File: src/rtl/dec_controller.sv
// Input-side sequencing controller of the RS decoder: tracks codeword position of each
// received beat, flags codeword end/start lanes and forwards the beat through a register slice.
module dec_controller #(
    parameter int RS_COD_LEN  = 255,
    parameter int DEC_SYM_NUM = 16,
    parameter int SYM_WID     = 8,
    localparam int CNT_W      = $clog2(RS_COD_LEN + 1),
    localparam int LANE_W     = (DEC_SYM_NUM > 1) ? $clog2(DEC_SYM_NUM) : 1,
    localparam int DAT_W      = DEC_SYM_NUM * SYM_WID
) (
    input  logic              clk,
    input  logic              rst,
    input  logic              in_valid,
    output logic              in_ready,
    input  logic [DAT_W-1:0]  in_data,
    input  logic              dec_flush,
    output logic [1:0]        dec_phase,
    output logic [CNT_W-1:0]  dec_counter,
    output logic              out_valid,
    input  logic              out_ready,
    output logic [DAT_W-1:0]  out_data,
    output logic              out_end,
    output logic [LANE_W-1:0] out_end_lane,
    output logic              out_start,
    output logic [LANE_W-1:0] out_start_lane,
    output logic [15:0]       cw_count
);

    typedef enum logic [1:0] {
        CON_IDL = 2'd0,
        CON_PRE = 2'd1,
        CON_WOR = 2'd2,
        CON_DRN = 2'd3
    } con_phase_e;

    localparam logic [CNT_W:0]   N_EXT   = (CNT_W + 1)'(DEC_SYM_NUM);
    localparam logic [CNT_W:0]   L_EXT   = (CNT_W + 1)'(RS_COD_LEN);
    localparam logic [CNT_W-1:0] N_CNT   = CNT_W'(DEC_SYM_NUM);
    localparam logic [LANE_W-1:0] LAST_LANE = LANE_W'(DEC_SYM_NUM - 1);

    con_phase_e          phase_q, phase_d;
    logic [CNT_W-1:0]    cnt_q, cnt_d;
    logic                out_valid_q, out_valid_d;
    logic [DAT_W-1:0]    out_data_q, out_data_d;
    logic                out_end_q, out_end_d;
    logic [LANE_W-1:0]   out_end_lane_q, out_end_lane_d;
    logic                out_start_q, out_start_d;
    logic [LANE_W-1:0]   out_start_lane_q, out_start_lane_d;
    logic [15:0]         cw_q, cw_d;

    logic                accept;
    logic [CNT_W:0]      c_ext;
    logic [CNT_W:0]      c_sum;
    logic [CNT_W-1:0]    cnt_next;
    logic                beat_end;
    logic [LANE_W-1:0]   beat_end_lane;
    logic                beat_start;
    logic [LANE_W-1:0]   beat_start_lane;

    assign in_ready = ((phase_q == CON_WOR) || (phase_q == CON_DRN)) && (!out_valid_q || out_ready);
    assign accept   = in_valid && in_ready;

    // One extra bit keeps c+N from wrapping before the modulo subtraction.
    assign c_ext    = {1'b0, cnt_q};
    assign c_sum    = c_ext + N_EXT;
    assign cnt_next = (c_sum > L_EXT) ? CNT_W'(c_sum - L_EXT) : CNT_W'(c_sum);

    assign beat_end        = (c_ext < N_EXT) || (c_ext == L_EXT);
    assign beat_end_lane   = (c_ext == L_EXT) ? LAST_LANE : LANE_W'(N_EXT - c_ext - 1'b1);
    // A beat ending exactly on the codeword boundary carries no start; the next beat does.
    assign beat_start      = (c_ext == N_EXT) || ((c_ext < N_EXT) && (c_ext != L_EXT));
    assign beat_start_lane = (c_ext == N_EXT) ? '0 : LANE_W'(N_EXT - c_ext);

    always_comb begin
        phase_d = phase_q;
        case (phase_q)
            CON_IDL: phase_d = CON_PRE;
            CON_PRE: phase_d = CON_WOR;
            CON_WOR: if (dec_flush) phase_d = CON_DRN;
            CON_DRN: if (accept && beat_end) phase_d = CON_IDL;
            default: phase_d = CON_IDL;
        endcase
    end

    always_comb begin
        cnt_d            = cnt_q;
        out_valid_d      = out_valid_q;
        out_data_d       = out_data_q;
        out_end_d        = out_end_q;
        out_end_lane_d   = out_end_lane_q;
        out_start_d      = out_start_q;
        out_start_lane_d = out_start_lane_q;
        cw_d             = cw_q;

        if (phase_q == CON_PRE) begin
            cnt_d = N_CNT;
        end else if (accept) begin
            cnt_d = cnt_next;
        end

        if (accept) begin
            out_valid_d      = 1'b1;
            out_data_d       = in_data;
            out_end_d        = beat_end;
            out_end_lane_d   = beat_end_lane;
            out_start_d      = beat_start;
            out_start_lane_d = beat_start_lane;
            if (beat_end) cw_d = cw_q + 16'd1;
        end else if (out_ready) begin
            out_valid_d = 1'b0;
        end
    end

    always_ff @(posedge clk or posedge rst) begin
        if (rst) begin
            phase_q          <= CON_IDL;
            cnt_q            <= N_CNT;
            out_valid_q      <= 1'b0;
            out_data_q       <= '0;
            out_end_q        <= 1'b0;
            out_end_lane_q   <= '0;
            out_start_q      <= 1'b0;
            out_start_lane_q <= '0;
            cw_q             <= '0;
        end else begin
            phase_q          <= phase_d;
            cnt_q            <= cnt_d;
            out_valid_q      <= out_valid_d;
            out_data_q       <= out_data_d;
            out_end_q        <= out_end_d;
            out_end_lane_q   <= out_end_lane_d;
            out_start_q      <= out_start_d;
            out_start_lane_q <= out_start_lane_d;
            cw_q             <= cw_d;
        end
    end

    assign dec_phase      = phase_q;
    assign dec_counter    = cnt_q;
    assign out_valid      = out_valid_q;
    assign out_data       = out_data_q;
    assign out_end        = out_end_q;
    assign out_end_lane   = out_end_lane_q;
    assign out_start      = out_start_q;
    assign out_start_lane = out_start_lane_q;
    assign cw_count       = cw_q;

endmodule

File: config.mk
export PLATFORM = asap7
export DESIGN_NAME = dec_controller
export DESIGN_NICKNAME = d
export VERILOG_FILES = /design/src/rtl/dec_controller.sv
export SDC_FILE = /design/constraint.sdc
export NUM_CORES = 1
export LEC_CHECK = 0
export BUFFER_PORTS_ARGS = -buffer_cell BUFx2_ASAP7_75t_R
export CORE_ASPECT_RATIO = 2
export CORE_UTILIZATION = 30
export CORNER = WC
export DETAILED_ROUTE_END_ITERATION = 10
export MAX_ROUTING_LAYER = M5
export REMOVE_ABC_BUFFERS = 1
export SKIP_LAST_GASP = 1
export SYNTH_ARGS = -nofsm -noshare
export SYNTH_HDL_FRONTEND = slang
export SYNTH_SLANG_ARGS = --single-unit
File: constraint.sdc
# times in ps, capacitances in fF
create_clock -name clk -period 2770 [get_ports clk]
set_input_delay 277 -clock clk [delete_from_list [all_inputs] [get_ports clk]]
set_output_delay 277 -clock clk [all_outputs]
set_load 1 [all_outputs]
# [After elaboration in Yosys (flattened, before gate mapping)]
# Index checks and enable logic that the tools add are counted.
[op_classes] div_mod_pow=0 n_mul=0 reduce_logical=14 shifts=0 magnitude_cmp=2 bitwise=0 eq_ne=8 mux=10 addsub=5
[ops] operator="8-bit two-way mux" count=3
[ops] operator="16-bit by 1-bit adder with 16-bit output (second input constant)" count=1
[ops] operator="8-bit by 5-bit adder with 9-bit output (second input constant)" count=1
[ops] operator="9-bit by 8-bit greater-than comparator with 1-bit output (second input constant)" count=1
[ops] operator="8-bit by 5-bit == test with 1-bit output (second input constant)" count=1
[ops] operator="8-bit == test (second input constant)" count=1
[ops] operator="8-bit by 5-bit < comparator with 1-bit output (second input constant)" count=1
[ops] operator="4-bit two-way mux" count=2
[ops] operator="8-bit != test (second input constant)" count=1
[ops] operator="2-bit one-hot mux with 4 select lines" count=1
[ops] operator="8-bit subtractor (second input constant)" count=1
[ops] operator="2-bit == test (second input constant)" count=2
[ops] operator="1-bit logical AND" count=4
[ops] operator="1-bit logical OR" count=4
[ops] operator="2-bit two-way mux" count=2
[ops] operator="2-bit AND reduction" count=2
[ops] operator="2-bit nonzero test" count=2
[ops] operator="1-bit by 4-bit subtractor with 4-bit output (first input constant)" count=1
[ops] operator="4-bit by 1-bit subtractor with 4-bit output (second input constant)" count=1
[ops] operator="2-bit by 1-bit == test with 1-bit output (second input constant)" count=1
[ops] operator="2-bit zero test" count=1
[ops] operator="1-bit two-way mux" count=2
[ops] operator="2-bit by 1-bit != test with 1-bit output (second input constant)" count=1
[ops] operator="2-bit != test (second input constant)" count=1
[ops] operator="1-bit zero test" count=1
[totals] ff_bits=165 rom_bits=0 latch_bits=0 n_memories=0 ram_bits=0

# [Longest topological paths before layout]
# Gate-level depths: netlist of run 1.
[depth] word_depth=7 depth_mapped=7 depth_no_buf=5

# [Worst setup path after synthesis of run 1]
# Ideal clock, no wire load.
[synth_timing] path_kind="input -> register" from="in out_ready" to="reg cw_q[4] (netlist: cw_count[4])" path_slack_ps=2167.5 t_arrival_ps=568.3 n_path_buf=1 required_ps=2735.8 path_stages=6 setup_ps=34.2 cell_sequence="NOR2x1 > OR3x1 > BUFx2 > OR3x1 > OR4x2 > XNOR2x2"
[synth_between] elab_chain_cells=4
[synth_lines] item="from (decl)" line_no="20" text="input logic out_ready,"
[synth_lines] item="1-bit logical OR" line_no="60" text="assign in_ready = ((phase_q == CON_WOR) || (phase_q == CON_DRN)) && (!out_valid_q || out_ready);"
[synth_lines] item="1-bit logical AND" line_no="60"
[synth_lines] item="1-bit logical AND" line_no="61" text="assign accept = in_valid && in_ready;"
[synth_lines] item="2-bit AND reduction (no source line)"
[synth_lines] item="to (signal assigned)" line_no="134" text="cw_q <= cw_d;"
[synth_lines] item="to (decl)" line_no="49" text="logic [15:0] cw_q, cw_d;"
# No other way between the ends.
# A chain may end at the register's enable or synchronous reset.

# [Final worst setup path of run 1]
# Same ends and word-level chain as after synthesis.

==> impl_metrics.yaml, run 1 <==
global_route:
  grt_first_pass_wirelength_microns: 4050
  grt.overflow.total: 0
  grt_use_total: 0.0954
  grt_start_max_net_pins: 93
  via_count_of_the_first_global_routing_pass: 7364
detailed_routing:
  routed_wirelength_microns: 2660
  m4WireLength_microns: 228
  dr.first_iter.drc_count: 146
  m2_length_microns: 923
  detailroute.via_count: 7795
  wire_per_inst_microns: 1.93
  detail_route.drc_violations: 0
  vias_per_instance: 5.64
  m3_length_microns: 1290
  drt_pre_antenna_iters: 3
  postRouteAntennaNets: 0
sta:
  max_freq_mhz: 1260
  timing.slew.headroom: 0.00959
  finalSetupViolations: 0
  rsz0062_at_grt: "no"
  period_share: 0.286
  skew_ps: 9.63
  setup_total_negative_slack_ps: 0
  final-hold-violation-count: 0
  slew_limit_fails: 0
  period_needed_ps: 791
  holdWs_ps: 84.6
  worst-slew-pin-transition_ps: 317
status:
  run_status: "finished, final reports clean"
clock_tree:
  cts_tree: "built"
  clock_tree.htree_level_count: 4
  cts.clk_slew.worst_paths_ps: 20
  cts_buffer_depth: 2
  post_cts_hold_buffer_count: 0
  cts_setup_buffers: 0
  cts.sink_count: 165
  cts_buffers: 17
  clock_tree.root_cell: "BUFx8_ASAP7_75t_R"
  clk-insertion-delay-late_ps: 114
  cts_resized: 0
synth:
  synth.lib_cells_used.distinct: 24
  synth.yosys.seq_area_share: 0.581
  average_cell_area_after_synthesis_sq_um: 0.149
  synth_warnings: 1
  ys_seq_elements: 165
  ys_flop_type: "DFFASRHQNx1_ASAP7_75t_R"
  synth_top_cell_area_share: 0.581
  netlist_instances: 722
  synth.cell_area_sq_um: 108
  synth_top_cells_by_area: "DFFASRHQNx1_ASAP7_75t_R, OA21x2_ASAP7_75t_R, OR2x2_ASAP7_75t_R, INVx1_ASAP7_75t_R, XNOR2x2_ASAP7_75t_R"
  synthArstFlopShare: 1.00
  synth_common_cells: "INVx1_ASAP7_75t_R, DFFASRHQNx1_ASAP7_75t_R, OA21x2_ASAP7_75t_R, OR2x2_ASAP7_75t_R, BUFx2_ASAP7_75t_R"
  synthMostInstantiatedCell: "INVx1_ASAP7_75t_R"
  yosysTopAreaCell: "DFFASRHQNx1_ASAP7_75t_R"
die:
  floorplan.die.width_microns: 15.4
  die_height_microns: 28.8
  start_util: 0.305
  rows: 98
  core_sq_um: 353
  die_outline_area_sq_um: 443
  top_level_ports: 299
placement:
  gpl.final_weighted_congestion: 0.605
  portBuffers: 298
  postPlaceCellArea_sq_um: 140
  place.detailed.hpwl_microns: 2010
critical_path:
  arr_time_crit_path_ps: 862
  start_kind: "primary input"
  setup.worst_path.end_class: "flop"
  cp_max_fo: 92
  worst_ep_required_time_ps: 2841
  path_class: "primary input to flop"
cells_and_area:
  synthToLayoutAreaGrowth_pct: 37.1
  final_core_util: 0.418
  num-nets-final: 1306
  drive_above_1_share: 0.538
  final_design_area_no_fill_sq_um: 148
  fill_cells: 1771
  diodes: 0
power:
  cellPowerDensity_nw_per_um2: 1390
  power_leakage_uw: 1.40
  ir_worst_vdd_uv: 436
worst_hold_path:
  min_path_type: "flop to flop"
job:
  number_of_max_capacitance_violations_reported: 0
==> through the flow <==
step / power (uW) / instances / worst slack, ps
6_report: 205 / 1382 / 1979
4_1_cts: 208 / 1382 / 2033
5_1_grt: 213 / 1382 / 1979
2_1_floorplan: 123 / 850 / 1491
3_5_place_dp: 146 / 1350 / 1923
3_3_place_gp: 145 / 1350 / 1925
==> sequential cells by signal, summed over array words and instances (netlist names) <==
register	count
out_end_lane	4
dec_counter	8
out_start_lane	4
out_end	1
out_start	1
dec_phase	2
out_data	128
cw_count	16
out_valid	1
==> final cells by class <==
| cell class | count | area (sq um) | area share |
|---|---|---|---|
| sequential | 165 | 62.5 | 0.424 |
| multi-input combinational | 351 | 35.1 | 0.237 |
| timing repair buffer | 304 | 22.3 | 0.151 |
| inverter | 169 | 7.44 | 0.0504 |
| tie | 165 | 7.22 | 0.0489 |
| clock buffer | 20 | 5.76 | 0.0390 |
| tap | 196 | 5.72 | 0.0387 |
| clock inverter | 12 | 1.56 | 0.0106 |
==> cell families (layout without fill, tap and decap cells) <==
logic type / count (synthesis) / in the layout / share of synthesized area
buf+inv: 205 / 505 / 0.0930
simple gates: 173 / 173 / 0.144
flops: 165 / 165 / 0.581
compound gates: 159 / 159 / 0.153
xor+xnor: 19 / 19 / 0.0284
other cells: 1 / 165 / 0.000406
==> critical path: stages <==
cell and delay (ps):
BUFx2_ASAP7_75t_R 23, NOR2x1_ASAP7_75t_R 23, OR3x1_ASAP7_75t_R 49, BUFx5_ASAP7_75t_R 67, BUFx3_ASAP7_75t_R 131, OR3x1_ASAP7_75t_R 80, OR4x2_ASAP7_75t_R 74, XNOR2x2_ASAP7_75t_R 45
==> metal layers <==
layer  vias up  track usage  share of wire
M6           0            -              0
M3         487        0.148           0.48
M1        2921            -              -
M2        4217        0.141           0.35
M5           0       0.0425          0.083
M4         170       0.0289          0.086
M7           -            -              0
==> path summary, 6_finish.rpt <==
| path | endpoint | cells past startpoint | startpoint | slack, ps |
|---|---|---|---|---|
| min | out_end | 1 | out_end | 85 |
| min in group asynchronous | out_data[6] | 2 | rst | 207 |
| max reg2reg | cw_count[11] | 7 | out_valid | 2061 |
| max | cw_count[4] | 8 | out_ready | 1979 |
| min reg2reg | out_end | 1 | out_end | 85 |
| max in group asynchronous | out_data[23] | 3 | rst | 2320 |
==> placed cells by master, fill, tap and decap left out, types with 5 or more instances in the layout <==
cell type                instances
BUFx2_ASAP7_75t_R              300
OAI21x1_ASAP7_75t_R              5
INVx1_ASAP7_75t_R              168
INVx4_ASAP7_75t_R                5
OA21x2_ASAP7_75t_R             138
XNOR2x2_ASAP7_75t_R             18
TIEHIx1_ASAP7_75t_R            165
OR2x2_ASAP7_75t_R              131
OR3x1_ASAP7_75t_R               12
DFFASRHQNx1_ASAP7_75t_R        165
AO21x1_ASAP7_75t_R               8
AND2x2_ASAP7_75t_R               5
BUFx16f_ASAP7_75t_R             16
==> where the power goes <==
part / internal, uW / total, uW / switching [uW] / leakage, uW
clock: 36.7 / 61.3 / 24.5 / 0.144
combinational: 35.0 / 66.0 / 30.1 / 0.828
sequential: 71.2 / 78.0 / 6.37 / 0.429
total: 143 / 205 / 61.1 / 1.40
No activity file was read; power rests on OpenSTA's default activity.
==> run 2: changes to the inputs <==
clock period = 786 ps   (was 2770 ps; I/O delays follow)
==> run 2 against run 1 <==
  * Wire length shrank 0.38%
  * Total power grew to 3.5 times the previous value
  * Clock skew grew 0.44 ps
  * Critical path type is now flop to flop
  * Sequential power grew to 3.5 times the previous value
  * Via count shrank 1.2%
  * Combinational power grew to 3.5 times the previous value
  * Critical path depth shrank 4
  * Worst setup slack lost 1700 ps
  * Global-route usage grew 0.097 points
  * Sequential share of layout area shrank 0.15 points
  * Core utilization grew 0.14 points
  * Critical endpoint is now out_data[3]
  * Highest routed layer unchanged
==> impl_metrics.yaml, run 2 (same netlist as run 1, synthesis figures left out) <==
critical_path:
  cp_slowest_cell: "OA211x2_ASAP7_75t_R"
  setup.worst_path.end_class: "flop"
  path_class: "flop to flop"
  start_kind: "flop"
  cp_delay_by_family_top: "compound AO/OA/AOI/OAI gates"
  cp_max_fo: 46
  crit_path_max_incr_delay_ps: 139
  arr_time_crit_path_ps: 636
  crit_path_cell_trace: "INVx1 -> OA211x2 -> BUFx3 -> OA21x2"
  worst_ep_required_time_ps: 865
  timing.critical_path.buf_inv: 2
global_route:
  grt_first_pass_wirelength_microns: 4130
  via_count_of_the_first_global_routing_pass: 7574
  grt_use_total: 0.0964
  grt_start_max_net_pins: 66
  grt.overflow.total: 0
power:
  cellPowerDensity_nw_per_um2: 4870
  totalPowerFinal_uw: 722
  power_leakage_uw: 1.41
  ir_worst_vdd_uv: 1530
cells_and_area:
  largest_register_ffs: 128
  final_core_util: 0.420
  most-common-layout-cells: "BUFx2_ASAP7_75t_R, INVx1_ASAP7_75t_R, DFFASRHQNx1_ASAP7_75t_R, TIEHIx1_ASAP7_75t_R, OA21x2_ASAP7_75t_R"
  fin_cells: 1385
  drive_above_1_share: 0.539
  layout_commonest_cell: "BUFx2_ASAP7_75t_R"
  synthToLayoutAreaGrowth_pct: 37.6
  num-nets-final: 1309
  fill_cells: 1800
  diodes: 0
clock_tree:
  cts_buffer_depth: 2
  clk-insertion-delay-late_ps: 115
  cts_resized: 0
  cts.sink_count: 165
  cts_setup_buffers: 0
  clock_tree.root_cell: "BUFx8_ASAP7_75t_R"
  cts_tree: "built"
  cts_buffers: 17
  cts.clk_slew.worst_paths_ps: 21
  clock_tree.htree_level_count: 4
  post_cts_hold_buffer_count: 1
placement:
  pre_cts_slack_ps: 239
  placed_cells: 1352
  portBuffers: 298
  gpl.final_weighted_congestion: 0.591
  place.detailed.hpwl_microns: 2030
detailed_routing:
  detailroute.via_count: 7704
  detail_route.drc_violations: 0
  vias_per_instance: 5.56
  drt_pre_antenna_iters: 4
  routed_wirelength_microns: 2650
  wire_per_inst_microns: 1.92
  dr.first_iter.drc_count: 106
  postRouteAntennaNets: 0
job:
  number_of_max_capacitance_violations_reported: 0
die:
  floorplan.die.width_microns: 15.4
  top_level_ports: 299
  rows: 98
  start_util: 0.305
  core_sq_um: 353
  die_outline_area_sq_um: 443
  die_height_microns: 28.8
sta:
  final-hold-violation-count: 0
  rsz0062_at_grt: "no"
  slew_limit_fails: 0
  max_freq_mhz: 1800
  timing.slew.headroom: 0.210
  worst-slew-pin-transition_ps: 253
  period_share: 0.708
  finalSetupViolations: 0
  worst_setup_slack_final_ps: 229
  period_needed_ps: 557
  skew_ps: 10.1
  holdWs_ps: 1.13
worst_hold_path:
  min_path_type: "primary input to async pin"
status:
  run_status: "finished, final reports clean"
[run 2: cell types whose count changed in the layout (fill, tap and decap cells not counted)]
cell and change:
BUFx6f_ASAP7_75t_R +2, BUFx8_ASAP7_75t_R -1, INVx6_ASAP7_75t_R +2, CKINVDCx5p33_ASAP7_75t_R -1
CKINVDCx6p67_ASAP7_75t_R +2, BUFx2_ASAP7_75t_R +3, INVx4_ASAP7_75t_R -1, BUFx5_ASAP7_75t_R -3
[run 2: worst paths after layout]
| check | start | endpoint | slack [ps] | depth (start not counted) |
|---|---|---|---|---|
| setup / recovery | dec_phase[1] | out_data[3] | 229 | 4 |
| hold / removal | rst | out_data[109] | 1 | 2 |
| setup reg to reg | dec_phase[1] | out_data[3] | 229 | 4 |
| hold reg to reg | out_end | out_end | 83 | 1 |
| max in group asynchronous | rst | out_data[70] | 561 | 3 |
| min in group clk | out_ready | out_valid | 17 | 3 |
[run 2: final cells by class]
type,count,area (sq um),area share
clock buffers,18,5.51,0.0372
clock inverters,14,2.08,0.0141
inverters,169,7.44,0.0502
multi-input cells,351,35.1,0.237
flip-flops and latches,165,62.5,0.422
well taps,196,5.72,0.0386
tie cells,165,7.22,0.0487
repair buffers,307,22.6,0.152
[run 2: metrics by stage]
| stage | setup TNS, ps | area, sq um |
|---|---|---|
| floorplan | -29794 | 112 |
| global placement | 0 | 140 |
| detailed placement | 0 | 140 |
| CTS | 0 | 148 |
| global route | 0 | 148 |
| finish | 0 | 148 |
[run 2: power by group]
part / switching (uW) / internal, uW
Combinational: 106 / 123
Clock: 90.8 / 127
Sequential: 22.5 / 251
Total: 219 / 501
[run 2: layer usage]
metal	routed length (microns)	share of wire	GRT usage	vias up
M1	-	-	-	2927
M2	886	0.33	0.142	4136
M3	1310	0.49	0.150	481
M4	261	0.098	0.0312	160
M5	198	0.075	0.0403	0
M6	0	0	-	0
M7	0	0	-	-
==> run 3: changes to the inputs <==
clock period = 470 ps   (was 786 ps; I/O delays follow)
==> run 3 against run 2 <==
  * First-iteration DRC count rose by 67%
  * Worst hold slack improved by 5.1 ps
  * Sequential cell count did not move
  * Design area rose by 8.2%
  * Combinational power rose by 84%
  * Clock power rose by 70%
  * Count of clock-buffer cells in the layout rose by 1
==> impl_metrics.yaml, run 3 (same netlist as run 1, synthesis figures left out) <==
cells_and_area:
  most-common-layout-cells: "BUFx2_ASAP7_75t_R, INVx1_ASAP7_75t_R, DFFASRHQNx1_ASAP7_75t_R, TIEHIx1_ASAP7_75t_R, OA21x2_ASAP7_75t_R"
  diodes: 0
  final_core_util: 0.454
  largest_register_ffs: 128
  fill_cells: 1762
  num-nets-final: 1467
  fin_cells: 1543
  layout_commonest_cell: "BUFx2_ASAP7_75t_R"
  drive_above_1_share: 0.594
  synthToLayoutAreaGrowth_pct: 48.9
die:
  die_outline_area_sq_um: 443
  start_util: 0.305
  die_height_microns: 28.8
  floorplan.die.width_microns: 15.4
  rows: 98
  core_sq_um: 353
  top_level_ports: 299
sta:
  max_freq_mhz: 2130
  holdWs_ps: 6.21
  timing.slew.headroom: 0.383
  skew_ps: 8.81
  period_share: 0.999
  slew_limit_fails: 0
  worst-slew-pin-transition_ps: 197
  period_needed_ps: 469
  rsz0062_at_grt: "yes"
  finalSetupViolations: 0
  worst_setup_slack_final_ps: 0.565
  final-hold-violation-count: 0
global_route:
  grt.overflow.total: 0
  grt_use_total: 0.0997
  via_count_of_the_first_global_routing_pass: 8213
  grt_first_pass_wirelength_microns: 4310
  grt_start_max_net_pins: 61
critical_path:
  worst_ep_required_time_ps: 548
  cp_slowest_cell: "OR5x2_ASAP7_75t_R"
  setup.worst_path.end_class: "flop"
  crit_startpoint: "cw_count[4]"
  timing.rr.start: "cw_count[4]"
  crit_path_max_incr_delay_ps: 100
  cp_max_fo: 4
  cp_common_cell: "OR5x1_ASAP7_75t_R"
  arr_time_crit_path_ps: 547
  crit_path_cell_trace: "OR5x1 -> OR5x1 -> OR5x2 -> OR3x1 -> XNOR2x1"
  path_class: "flop to flop"
  start_kind: "flop"
clock_tree:
  cts_buffers: 17
  clock_tree.root_cell: "BUFx8_ASAP7_75t_R"
  clk-insertion-delay-late_ps: 114
  cts.sink_count: 165
  cts_buffer_depth: 2
  cts_tree: "built"
  cts.clk_slew.worst_paths_ps: 21
  clock_tree.htree_level_count: 4
  cts_setup_buffers: 0
placement:
  placed_cells: 1377
  portBuffers: 298
  place.detailed.hpwl_microns: 2090
  gpl.final_weighted_congestion: 0.593
  pre_cts_slack_ps: -5.48
power:
  cellPowerDensity_nw_per_um2: 7760
  ir_worst_vdd_uv: 2940
  power_leakage_uw: 1.58
status:
  run_status: "finished, final reports clean"
detailed_routing:
  postRouteAntennaNets: 0
  detailroute.via_count: 8347
  routed_wirelength_microns: 2760
  detail_route.drc_violations: 0
  wire_per_inst_microns: 1.79
  dr.first_iter.drc_count: 177
  vias_per_instance: 5.41
  drt_pre_antenna_iters: 4
job:
  number_of_max_capacitance_violations_reported: 0
worst_hold_path:
  min_path_type: "primary input to flop"
  worstHoldStart: "out_ready"
==> run 3: cell type report <==
class / instances / area (sq um) / share of cell area
sequential: 165 / 62.5 / 0.390
tie: 165 / 7.22 / 0.0450
tap: 196 / 5.72 / 0.0357
inverter: 169 / 7.44 / 0.0464
clock inverter: 13 / 2.06 / 0.0128
clock buffer: 19 / 5.69 / 0.0355
multi-input combinational: 351 / 35.1 / 0.219
timing repair buffer: 465 / 34.6 / 0.216
==> run 3: repair_timing <==
item	CTS	global route
hold buffers	133	1
pin swaps	4	4
gates resized for setup	0	1
endpoints found under the hold margin	172	1
setup endpoints to repair	3	72
==> run 3: worst max-delay path: cells and delay by family, from the launching register on <==
family	cells	cell delay, ps
xor+xnor	1	20
simple gates	4	321
flops	1	91
==> run 3: layer usage <==
metal	vias to the layer above	wire length, microns	GRT usage	share of wire
M1	3243	-	-	-
M2	4475	956	0.148	0.35
M3	472	1430	0.167	0.52
M4	157	220	0.0269	0.080
M5	0	152	0.0313	0.055
M6	0	0	-	0
M7	-	0	-	0
==> run 3: metrics by stage <==
stage	setup TNS [ps]	power [uW]	instance area [sq um]
CTS	-9.51	1260	160
global placement	-7.30	864	143
global route	-16.1	1290	160
detailed placement	-8.80	865	143
finish	0	1240	160
floorplan	-127704	718	112
==> run 3: worst paths after layout <==
kind	slack (ps)	to	cells past startpoint
worst max-delay path	0.6	cw_count[15]	5
worst min register to register	84	out_end	1
worst min-delay path	6	out_valid	4
max in group asynchronous	280	out_data[70]	5
worst max register to register	0.6	cw_count[15]	5
min in group asynchronous	27	out_data[113]	4
==> run 3: report_power, final <==
group / total [uW] / internal [uW] / leakage [uW] / switching, uW
clock network: 371 / 218 / 0.148 / 153
logic: 424 / 227 / 1.00 / 196
registers: 448 / 420 / 0.429 / 27.8
total: 1240 / 864 / 1.58 / 377
